## config.mk

```make
export PLATFORM = asap7
export DESIGN_NAME = gcd_arbiter
export DESIGN_NICKNAME = d
export VERILOG_FILES = /design/src/rtl/gcd_arbiter.sv
export SDC_FILE = /design/constraint.sdc
export NUM_CORES = 1
export LEC_CHECK = 0
export BUFFER_PORTS_ARGS = -buffer_cell BUFx2_ASAP7_75t_R
export CAP_MARGIN = 20
export CORE_UTILIZATION = 40
export CORNER = BC
export DETAILED_ROUTE_END_ITERATION = 10
export GPL_TIMING_DRIVEN = 0
export PLACE_DENSITY = 0.7
export SYNTH_ARGS = -nofsm -noshare
export SYNTH_HDL_FRONTEND = slang
export SYNTH_SLANG_ARGS = --single-unit
```

## constraint.sdc

```tcl
# times in ps, capacitances in fF
create_clock -name clk -period 210 [get_ports clk]
set_input_delay 21 -clock clk [delete_from_list [all_inputs] [get_ports clk]]
set_output_delay 21 -clock clk [all_outputs]
set_load 1 [all_outputs]
```

## src/rtl/gcd_arbiter.sv

```systemverilog
// Round-robin arbiter that time-shares one gcd datapath among N_REQ requesters.
// Optional WAIT timeout and late-result drain are enabled by defining GCD_ARB_TIMEOUT_EN.
module gcd_arbiter #(
    parameter int N_REQ   = 4,
    parameter int W       = 8,
    parameter int TIMEOUT = 255
) (
    input  logic                 clk,
    input  logic                 rst,
    input  logic [N_REQ-1:0]     req_vld,
    input  logic [N_REQ*W-1:0]   req_a,
    input  logic [N_REQ*W-1:0]   req_b,
    output logic [N_REQ-1:0]     req_rdy,
    output logic [N_REQ-1:0]     rsp_vld,
    output logic [W-1:0]         rsp_res,
    output logic                 rsp_err,
    input  logic [N_REQ-1:0]     rsp_rdy,
    output logic                 gcd_start,
    output logic [W-1:0]         gcd_a,
    output logic [W-1:0]         gcd_b,
    input  logic                 gcd_res_rdy,
    input  logic [W-1:0]         gcd_res,
    output logic                 gcd_res_fetch,
    output logic                 busy
);
    localparam int IW = $clog2(N_REQ);

    if (N_REQ < 2 || N_REQ > 16 || TIMEOUT < 1) begin : g_param_check
        $error("gcd_arbiter: parameter out of range");
    end

    typedef enum logic [1:0] {IDLE, ISSUE, WAIT, RESP} state_t;
    state_t state, state_nx;

    logic [IW-1:0] last, grant, pick, rr_idx;
    logic          found, grant_now, rsp_hs, drain, timeout_hit;
    logic [W-1:0]  res_q, sel_a, sel_b;

    // First pending request after the last served one, wrapping around.
    always_comb begin
        found  = 1'b0;
        pick   = '0;
        rr_idx = '0;
        for (int i = 1; i <= N_REQ; i++) begin
            rr_idx = IW'((int'(last) + i) % N_REQ);
            if (!found && req_vld[rr_idx]) begin
                found = 1'b1;
                pick  = rr_idx;
            end
        end
    end

    always_comb begin
        sel_a = '0;
        sel_b = '0;
        for (int i = 0; i < N_REQ; i++) begin
            if (pick == IW'(i)) begin
                sel_a = req_a[i*W +: W];
                sel_b = req_b[i*W +: W];
            end
        end
    end

`ifdef GCD_ARB_TIMEOUT_EN
    localparam int CW = $clog2(TIMEOUT + 1);
    logic [CW-1:0] cnt;
    logic          err_q;

    // A result arriving while idle is stale (its request already timed out).
    assign drain       = (state == IDLE) && gcd_res_rdy;
    assign timeout_hit = (state == WAIT) && !gcd_res_rdy && (cnt == CW'(TIMEOUT - 1));
    assign rsp_err     = !rst && (state == RESP) && err_q;

    always_ff @(posedge clk) begin
        if (rst) begin
            cnt   <= '0;
            err_q <= 1'b0;
        end else begin
            if (state == ISSUE)     cnt <= '0;
            else if (state == WAIT) cnt <= cnt + 1'b1;
            if (state == WAIT && gcd_res_rdy) err_q <= 1'b0;
            else if (timeout_hit)             err_q <= 1'b1;
        end
    end
`else
    assign drain       = 1'b0;
    assign timeout_hit = 1'b0;
    assign rsp_err     = 1'b0;
`endif

    assign grant_now = (state == IDLE) && found && !drain;
    assign rsp_hs    = (state == RESP) && rsp_rdy[grant];

    always_ff @(posedge clk) begin
        if (rst) state <= IDLE;
        else     state <= state_nx;
    end

    always_comb begin
        state_nx = state;
        case (state)
            IDLE:    if (grant_now) state_nx = ISSUE;
            ISSUE:   state_nx = WAIT;
            WAIT:    if (gcd_res_rdy || timeout_hit) state_nx = RESP;
            RESP:    if (rsp_hs) state_nx = IDLE;
            default: state_nx = IDLE;
        endcase
    end

    always_comb begin
        req_rdy       = '0;
        rsp_vld       = '0;
        rsp_res       = '0;
        gcd_start     = 1'b0;
        gcd_res_fetch = 1'b0;
        busy          = 1'b0;
        if (!rst) begin
            if (grant_now) req_rdy[pick] = 1'b1;
            gcd_start     = (state == ISSUE);
            gcd_res_fetch = ((state == WAIT) && gcd_res_rdy) || drain;
            busy          = (state != IDLE);
            if (state == RESP) begin
                rsp_vld[grant] = 1'b1;
                rsp_res        = res_q;
            end
        end
    end

    always_ff @(posedge clk) begin
        if (rst) begin
            last  <= IW'(N_REQ - 1);
            grant <= '0;
            gcd_a <= '0;
            gcd_b <= '0;
            res_q <= '0;
        end else begin
            if (grant_now) begin
                grant <= pick;
                gcd_a <= sel_a;
                gcd_b <= sel_b;
            end
            if (state == WAIT && gcd_res_rdy) res_q <= gcd_res;
            else if (timeout_hit)             res_q <= '0;
            if (rsp_hs) last <= grant;
        end
    end
endmodule
```

==> results of run 1 <==
-- registers in the layout, summed over array words and instances (netlist names) --
name	flops
gcd_a	8
gcd_b	8
res_q	8
grant	2
last	2
state	2
-- layout make-up --
type	count	area share
multi-input combinational	167	0.437
timing repair buffer	135	0.225
sequential	30	0.196
buffer	20	0.0509
tap	64	0.0418
inverter	30	0.0307
clock buffer	8	0.0176
tie	1	0.000979
-- report_power, final --
group          switching, W  leakage (nW)  internal, W
Sequential        0.0000215          4.81     0.000256
Clock             0.0000777         0.576    0.0000814
Combinational      0.000134          21.0     0.000163
-- layer usage --
| metal | vias up | wire length (um) |
|---|---|---|
| M1 | 1173 | - |
| M2 | 1473 | 316 |
| M6 | 0 | 0 |
| M4 | 65 | 99 |
| M7 | - | 0 |
| M3 | 229 | 370 |
| M5 | 0 | 73 |
-- worst max path at each step --
stage | start | to | slack [ps] | depth (start not counted)
3_5_place_dp | state[1] | req_rdy[3] | 7 | 7
5_1_grt | last[0] | req_rdy[3] | -3 | 7
4_1_cts | last[1] | req_rdy[3] | -0.6 | 7
3_3_place_gp | state[1] | req_rdy[3] | 7 | 7
2_1_floorplan | last[0] | gcd_a[0] | 31 | 7
6_report | last[1] | req_rdy[3] | 3 | 7
-- cell families after synthesis --
| logic type | count (synthesis) |
|---|---|
| buf+inv | 53 |
| simple gates | 82 |
| other cells | 1 |
| flops | 30 |
| compound gates | 85 |
-- worst reg2reg max path: cells and delay by family, from the launching register on --
| kind | cells | stage delay [ps] |
|---|---|---|
| flip-flops | 1 | 44 |
| buffers and inverters | 3 | 59 |
| AO/OA/AOI/OAI | 2 | 43 |
| AND/OR/NAND/NOR | 2 | 45 |
-- timing repair --
item	in CTS	in global routing
endpoints found under the hold margin	0	6
hold buffers	0	6
pin swaps	2	4
gates cloned	0	0
endpoints found under the setup margin	9	8
resized for setup	12	4
setup buffers	8	6
-- cell usage after synthesis (all sizes together) --
cell,instances,share of area
AND2,8,0.022
OA31,16,0.11
OR2,3,0.011
INV,30,0.043
TIELO,1,0.0014
AOI21,19,0.070
AO22,1,0.0041
AOI211,1,0.0055
DFFHQN,30,0.28
OAI21,4,0.015
AO221,18,0.083
NAND2,16,0.044
AND3,36,0.099
OA211,16,0.059
OR3,3,0.0083
BUF,23,0.073
AO21,8,0.022
NOR2,14,0.042
OA21,2,0.0064
OR4,2,0.0064
-- stage by stage --
stage          instances  total power (W)  hold WS [ps]
4_1_cts              444         0.000730         0.503
5_1_grt              455         0.000759         0.220
2_1_floorplan        251         0.000485          32.1
3_5_place_dp         430         0.000566          43.6
3_3_place_gp         430         0.000564          43.5
6_report             455         0.000733          2.28
==> results.sh, run 1 <==
export IMPL_drive_gt1_frac=0.550
export IMPL_worst_slack_ps=2.65
export IMPL_rsz0062_at_grt="true"
export IMPL_most_common_layout_cells="BUFx2 (133), AND3x1 (36), INVx1 (29), DFFHQNx1 (29), AOI21x1 (19)"
export IMPL_use_m4=0.0314
export IMPL_area_delta_synth_final_pct=40.7
export IMPL_p_leak_nw=26.4
export IMPL_die_area_um2=119
export IMPL_die_height_um=10.9
export IMPL_critical_path_buf_inv_count=4
export IMPL_synth_xor_area_share=0
export IMPL_syn_area_um2=31.8
export IMPL_gr_usage_all_layers=0.0888
export IMPL_grt_max_degree=20
export IMPL_critPathKind="reg -> out"
export IMPL_drc=0
export IMPL_worstPathMaxFanout=8
export IMPL_cpMaxStageDelayCell="DFFHQNx1"
export IMPL_ir_drop_v=0.00405
export IMPL_cts_tree="done"
export IMPL_setup_viol=0
export IMPL_worstPathCellList="BUFx6f -> INVx5 -> AO21x1 -> OA211x2 -> BUFx6f -> AND2x4 -> BUFx2"
export IMPL_reg2regPathDepth=7
export IMPL_root_buffer="BUFx2"
export IMPL_grt_util_m3=0.163
export IMPL_cp_required_ps=189
export IMPL_crit_path_start_kind="register"
export IMPL_cts_sinks=30
export IMPL_grt_pass1_wl_um=1350
export IMPL_relSlewSlack=0.845
export IMPL_overflow=0
export IMPL_place_area_um2=42.0
export IMPL_cp_arrival_ps=186
export IMPL_synth_seq_cells=30
export IMPL_period_share=0.987
export IMPL_grt_pass1_vias=2878
export IMPL_layout_commonest_cell="BUFx2"
export IMPL_drt_wl_total_um=859
export IMPL_r2r_start="last[0]"
export IMPL_status="complete, no violations"
export IMPL_clock_skew_ps=2.52
export IMPL_gp_congestion=0.513
export IMPL_drv_cap=0
export IMPL_cts_made_buffers=5
export IMPL_syn_area_per_cell_um2=0.127
export IMPL_dp_hpwl_um=684
export IMPL_wl_per_cell_um=1.89
export IMPL_finalCriticalPeriod_ps=207
export IMPL_clockBufferDepth=2
export IMPL_r2r_slack_ps=12
export IMPL_vias=2940
export IMPL_hold_viol=0
export IMPL_nNetsFinal=473
export IMPL_synth_cell_type_count=26
export IMPL_crit_top_cell="BUFx6f"
export IMPL_synth_adder_area_share=0
export IMPL_slew_viol_final=0
export IMPL_tightest_slew_ps=49.6
export IMPL_max_stage_delay_ps=41
export IMPL_synthesis_nets=334
export IMPL_grt_m2_usage=0.193
export IMPL_die_width_um=10.9
export IMPL_multi_input_comb_area_um2=19.5
export IMPL_final_util=0.584
export IMPL_register_area_um2=8.76
export IMPL_min_to="res_q[3]"
export IMPL_synthSimpleGateAreaFrac=0.233
export IMPL_cp_top_family="buffers and inverters"
export IMPL_viasPerCell=6.46
export IMPL_first_pass_iters=4
export IMPL_hold_depth=2
export IMPL_grt_busiest_layer="M2"
export IMPL_ant_nets=0
export IMPL_fp_row_count=32
export IMPL_synth_compound_area_share=0.374
export IMPL_core_um2=76.5
export IMPL_cp_end_kind="primary output"
export IMPL_synth_comb_area_leader="compound AO/OA/AOI/OAI gates"
export IMPL_clock_latency_ps=37
export IMPL_hold_path_startpoint="gcd_res[3]"
export IMPL_port_buffers=115
export IMPL_pin_count=119
export IMPL_clk_pin_slew_ps=22
export IMPL_power_per_cell_area_nw_per_um2=16400
export IMPL_antennaDiodeCount=0
export IMPL_start_util=0.415
export IMPL_r2r_end="gcd_a[5]"
export IMPL_hp_class="in -> reg"
export IMPL_fin_area_um2=44.7
export IMPL_setup_tns_ps=0
export IMPL_max_clock_freq_mhz=4820
export IMPL_dp_slack_ps=6.90
export IMPL_yosys_warnings=1
export IMPL_ys_seq_area_frac=0.275
export IMPL_fill_cells=450
export IMPL_cts_htree_levels=2
export IMPL_syn_inst=251
export IMPL_drt_iter0_drc=59
No activity file was read; power rests on OpenSTA's default activity.
==> run 2: changes to the inputs <==
--- a/config.mk
+++ b/config.mk
@@ -7,11 +7,10 @@
 export LEC_CHECK = 0
 export BUFFER_PORTS_ARGS = -buffer_cell BUFx2_ASAP7_75t_R
 export CAP_MARGIN = 20
-export CORE_UTILIZATION = 40
+export CORE_UTILIZATION = 30
 export CORNER = BC
 export DETAILED_ROUTE_END_ITERATION = 10
 export GPL_TIMING_DRIVEN = 0
-export PLACE_DENSITY = 0.7
 export SYNTH_ARGS = -nofsm -noshare
 export SYNTH_HDL_FRONTEND = slang
 export SYNTH_SLANG_ARGS = --single-unit
==> run 2 against run 1 <==
- critical path type unchanged
- clock skew is 1.2 ps higher
- design area is 2.0% higher
- register-to-register slack worse by 2 ps
- hold slack better by 2.0 ps
- maximum frequency is 0.43% higher
- count of clock-buffer cells in the layout is 1 lower
- sequential power hardly changed
- critical path depth stayed put
- sequential share of layout area is 0.38 points lower
- largest power group unchanged
- critical endpoint unchanged
- clock power is 59% higher
- core utilization is 14 points lower
==> results.sh, run 2 (same netlist as run 1, synthesis figures left out) <==
export IMPL_drive_gt1_frac=0.555
export IMPL_finalCriticalPeriod_ps=206
export IMPL_r2r_slack_ps=10
export IMPL_cts_sinks=30
export IMPL_cp_end_kind="primary output"
export IMPL_clk_pin_slew_ps=27
export IMPL_rsz0062_at_grt="true"
export IMPL_slew_viol_final=0
export IMPL_reg_top3="gcd_a: 8 flops, gcd_b: 8 flops, res_q: 8 flops"
export IMPL_dp_hpwl_um=713
export IMPL_setup_tns_ps=0
export IMPL_ant_nets=0
export IMPL_drc=0
export IMPL_cp_arrival_ps=185
export IMPL_crit_path_start_kind="register"
export IMPL_status="complete, no violations"
export IMPL_max_clock_freq_mhz=4840
export IMPL_grt_pass1_wl_um=1380
export IMPL_core_um2=102
export IMPL_drv_cap=0
export IMPL_cts_tree="done"
export IMPL_relSlewSlack=0.844
export IMPL_drt_wl_total_um=904
export IMPL_vias=2978
export IMPL_grt_max_degree=20
export IMPL_grt_pass1_vias=2891
export IMPL_cpMaxStageDelayCell="DFFHQNx1"
export IMPL_fp_row_count=37
export IMPL_die_height_um=12.3
export IMPL_hold_viol=0
export IMPL_clock_latency_ps=39
export IMPL_area_delta_synth_final_pct=43.5
export IMPL_clockBufferDepth=2
export IMPL_hp_class="in -> reg"
export IMPL_most_common_layout_cells="BUFx2 (133), AND3x1 (36), DFFHQNx1 (29), INVx1 (28), AOI21x1 (19)"
export IMPL_port_buffers=115
export IMPL_die_area_um2=151
export IMPL_ir_drop_v=0.00589
export IMPL_layout_commonest_cell="BUFx2"
export IMPL_critPathKind="reg -> out"
export IMPL_fin_area_um2=45.6
export IMPL_fill_cells=572
export IMPL_setup_viol=0
export IMPL_cp_required_ps=189
export IMPL_root_buffer="BUFx2"
export IMPL_first_pass_iters=4
export IMPL_start_util=0.310
export IMPL_gr_usage_all_layers=0.0723
export IMPL_wl_per_cell_um=1.94
export IMPL_worstPathCellList="BUFx6f -> BUFx6f -> NAND2x2 -> AND2x2 -> OA211x2 -> AND2x2 -> BUFx3"
export IMPL_whs_ps=4.29
export IMPL_cts_made_buffers=5
export IMPL_gp_congestion=0.536
export IMPL_overflow=0
export IMPL_power_per_cell_area_nw_per_um2=18200
export IMPL_antennaDiodeCount=0
export IMPL_max_stage_delay_ps=44
export IMPL_clock_skew_ps=3.73
export IMPL_cts_htree_levels=2
export IMPL_die_width_um=12.3
export IMPL_p_leak_nw=26.9
export IMPL_worstPathMaxFanout=4
export IMPL_viasPerCell=6.38
export IMPL_drt_iter0_drc=97
export IMPL_place_area_um2=42.3
export IMPL_period_share=0.983
export IMPL_final_util=0.445
export IMPL_tightest_slew_ps=49.9
export IMPL_pin_count=119
export IMPL_nNetsFinal=475
run 2: cell types whose count changed in the layout (fill, tap and decap cells not counted), sizes merged:
cell / change
BUF: +1
INV: +1
run 2: stage by stage:
| stage | total power, W | setup WS [ps] | cells |
|---|---|---|---|
| 2_1_floorplan | 0.000485 | 31.3 | 251 |
| 3_3_place_gp | 0.000565 | 8.37 | 440 |
| 3_5_place_dp | 0.000567 | 7.22 | 440 |
| 4_1_cts | 0.000826 | -5.52 | 460 |
| 5_1_grt | 0.000856 | -2.67 | 467 |
| 6_report | 0.000830 | 3.53 | 467 |
run 2: worst paths after layout:
kind	from	to	cells past startpoint
min	req_a[21]	gcd_a[5]	3
max reg2reg	last[0]	gcd_a[0]	7
max	last[0]	req_rdy[3]	7
min reg2reg	gcd_b[5]	gcd_b[5]	2
run 2: power by group:
group | internal [W] | total (W) | leakage [nW] | switching (W)
logic | 0.000164 | 0.000299 | 20.9 | 0.000135
clock network | 0.000161 | 0.000253 | 1.18 | 0.0000923
registers | 0.000256 | 0.000277 | 4.81 | 0.0000213
total | 0.000581 | 0.000830 | 26.9 | 0.000249
run 2: worst max-delay path, delay by kind of cell (launching register included):
family                 cells  cell delay [ps]
flip-flops                 1               44
buffers and inverters      3               42
AND/OR/NAND/NOR            3               38
AO/OA/AOI/OAI              1               21
run 2: metal layers:
layer  global-route usage  vias up  routed length, um
M1                      -     1177                  -
M2                  0.154     1517                321
M3                  0.138      219                417
M4                 0.0292       65                108
M5                 0.0335        0                 57
M6                      0        0                  0
M7                      0        -                  0
run 2: final cells by class:
| class | instances | area (um^2) | share of cell area |
|---|---|---|---|
| tap | 74 | 2.16 | 0.0474 |
| inverter | 30 | 1.39 | 0.0304 |
| multi-input combinational | 167 | 19.4 | 0.426 |
| timing repair buffer | 138 | 10.4 | 0.227 |
| tie | 1 | 0.0437 | 0.000960 |
| sequential | 30 | 8.76 | 0.192 |
| clock buffer | 7 | 1.24 | 0.0272 |
| buffer | 19 | 2.13 | 0.0467 |
| clock inverter | 1 | 0.0729 | 0.00160 |
run 2: repair_timing:
item	CTS	global route
hold buffers	8	0
resized for setup	9	7
endpoints found under the hold margin	8	0
setup buffers	7	8
pin swaps	2	4
endpoints found under the setup margin	9	8
==> run 3: changes to the inputs <==
--- a/config.mk
+++ b/config.mk
@@ -7,10 +7,11 @@
 export LEC_CHECK = 0
 export BUFFER_PORTS_ARGS = -buffer_cell BUFx2_ASAP7_75t_R
 export CAP_MARGIN = 20
-export CORE_UTILIZATION = 30
+export CORE_UTILIZATION = 45
 export CORNER = BC
 export DETAILED_ROUTE_END_ITERATION = 10
 export GPL_TIMING_DRIVEN = 0
+export PLACE_DENSITY = 0.77
 export SYNTH_ARGS = -nofsm -noshare
 export SYNTH_HDL_FRONTEND = slang
 export SYNTH_SLANG_ARGS = --single-unit
==> run 3 against run 2 <==
- clock skew is 1.4 ps lower
- via count is 0.44% lower
- global-route usage is 2.5 points higher
- sequential cell count stayed put
- count of clock-buffer cells in the layout is 1 lower
- wire length is 6.1% lower
- final cell count is 5.1% lower
- total power is 16% lower
- combinational power is 3% lower
- non-clock buffer count is 9 lower
- largest power group unchanged
- hold slack worse by 3.2 ps
- sequential share of layout area is 0.87 points higher
==> results.sh, run 3 (same netlist as run 1, synthesis figures left out) <==
export IMPL_cp_top_family="compound AO/OA/AOI/OAI gates"
export IMPL_most_common_layout_cells="BUFx2 (129), AND3x1 (36), INVx1 (29), DFFHQNx1 (29), AOI21x1 (19)"
export IMPL_cpMaxStageDelayCell="DFFHQNx1"
export IMPL_tightest_slew_ps=51.1
export IMPL_grt_pass1_wl_um=1340
export IMPL_fp_row_count=30
export IMPL_cts_tree="done"
export IMPL_gr_usage_all_layers=0.0969
export IMPL_worst_slack_ps=5.54
export IMPL_nNetsFinal=466
export IMPL_layout_commonest_cell="BUFx2"
export IMPL_whs_ps=1.14
export IMPL_drt_wl_total_um=849
export IMPL_worstPathMaxFanout=7
export IMPL_overflow=0
export IMPL_clockBufferDepth=2
export IMPL_worstPathCellList="BUFx6f -> AO21x1 -> OAI21x1 -> AO22x2 -> BUFx6f -> AND2x2 -> BUFx2"
export IMPL_drt_iter0_drc=81
export IMPL_clk_pin_slew_ps=22
export IMPL_dp_slack_ps=8.53
export IMPL_pin_count=119
export IMPL_vias=2965
export IMPL_crit_top_cell="BUFx6f"
export IMPL_root_buffer="BUFx2"
export IMPL_cts_htree_levels=2
export IMPL_critical_path_buf_inv_count=3
export IMPL_ant_nets=0
export IMPL_status="complete, no violations"
export IMPL_relSlewSlack=0.840
export IMPL_critPathKind="reg -> out"
export IMPL_power_per_cell_area_nw_per_um2=15900
export IMPL_cp_end_kind="primary output"
export IMPL_hold_viol=0
export IMPL_grt_max_degree=20
export IMPL_fill_cells=392
export IMPL_port_buffers=115
export IMPL_clock_latency_ps=37
export IMPL_cp_required_ps=189
export IMPL_reg_top3="gcd_a: 8 flops, gcd_b: 8 flops, res_q: 8 flops"
export IMPL_finalCriticalPeriod_ps=204
export IMPL_drc=0
export IMPL_die_width_um=10.4
export IMPL_setup_viol=0
export IMPL_p_leak_nw=25.4
export IMPL_max_stage_delay_ps=44
export IMPL_cts_made_buffers=5
export IMPL_period_share=0.974
export IMPL_die_height_um=10.4
export IMPL_start_util=0.468
export IMPL_final_cell_count_no_fill=443
export IMPL_clock_skew_ps=2.34
export IMPL_hp_class="in -> reg"
export IMPL_final_util=0.643
export IMPL_setup_tns_ps=0
export IMPL_cp_arrival_ps=183
export IMPL_gp_congestion=0.564
export IMPL_crit_path_start_kind="register"
export IMPL_first_pass_iters=4
export IMPL_dp_cells=426
export IMPL_cts_sinks=30
export IMPL_viasPerCell=6.69
export IMPL_antennaDiodeCount=0
export IMPL_wl_per_cell_um=1.92
export IMPL_drv_cap=0
export IMPL_drive_gt1_frac=0.538
export IMPL_max_clock_freq_mhz=4890
export IMPL_ir_drop_v=0.00382
export IMPL_slew_viol_final=0
export IMPL_core_um2=67.8
export IMPL_grt_pass1_vias=2812
export IMPL_die_area_um2=108
export IMPL_dp_hpwl_um=662
export IMPL_rsz0062_at_grt="false"
export IMPL_area_delta_synth_final_pct=37.3
[run 3: cell types whose count changed in the layout (fill, tap and decap cells not counted), sizes merged]
cell,change
BUF,-10
[run 3: final cells by class]
type	instances	area, um^2	area share
clock inverters	1	0.0729	0.00167
plain buffers	20	2.27	0.0522
clock buffers	6	0.481	0.0110
tie cells	1	0.0437	0.00100
inverters	30	1.37	0.0314
repair buffers	128	9.48	0.217
multi-input cells	167	19.4	0.444
well taps	60	1.75	0.0401
flip-flops and latches	30	8.76	0.201
[run 3: timing repair]
| item | 4_1_cts | 5_1_grt |
|---|---|---|
| endpoints found under the setup margin | 8 | 8 |
| hold endpoints to repair | 0 | 3 |
| pin swaps | 2 | 2 |
| setup buffers | 8 | 2 |
| gates resized for setup | 6 | 5 |
| hold buffers | 0 | 3 |
[run 3: through the flow]
step,cell area [um^2],power (W)
2_1_floorplan,31.8,0.000485
5_1_grt,43.6,0.000715
3_5_place_dp,41.9,0.000565
3_3_place_gp,41.9,0.000562
6_report,43.6,0.000694
4_1_cts,43.1,0.000691
[run 3: layer usage]
| layer | track usage | share of wire | routed length [um] | up-vias |
|---|---|---|---|---|
| M6 | 0 | 0 | 0 | 0 |
| M7 | 0 | 0 | 0 | - |
| M4 | 0.0307 | 0.12 | 102 | 73 |
| M5 | 0.0596 | 0.097 | 82 | 0 |
| M2 | 0.215 | 0.35 | 299 | 1515 |
| M3 | 0.174 | 0.43 | 365 | 219 |
| M1 | - | - | - | 1158 |
[run 3: report_power, final]
group	leakage, nW	switching (W)	internal (W)
Clock	0.353	0.0000793	0.0000461
Sequential	4.81	0.0000213	0.000256
Combinational	20.2	0.000133	0.000158
[run 3: worst register-to-register path, stage delays in order, from the launching register on]
cell and delay [ps]:
DFFHQNx1 44, BUFx6f 17, BUFx3 14, AOI211x1 23, NOR2x2 24, BUFx3 26, AND3x1 24, OA31x2 20
[run 3: path summary, 6_finish.rpt]
kind / startpoint / to / slack (ps) / cells after the start
worst max register to register: last[0] / gcd_a[5] / 10 / 7
worst max-delay path: last[0] / req_rdy[0] / 6 / 7
worst min-delay path: gcd_res[1] / res_q[1] / 1 / 2
worst min register to register: gcd_a[0] / gcd_a[0] / 53 / 2
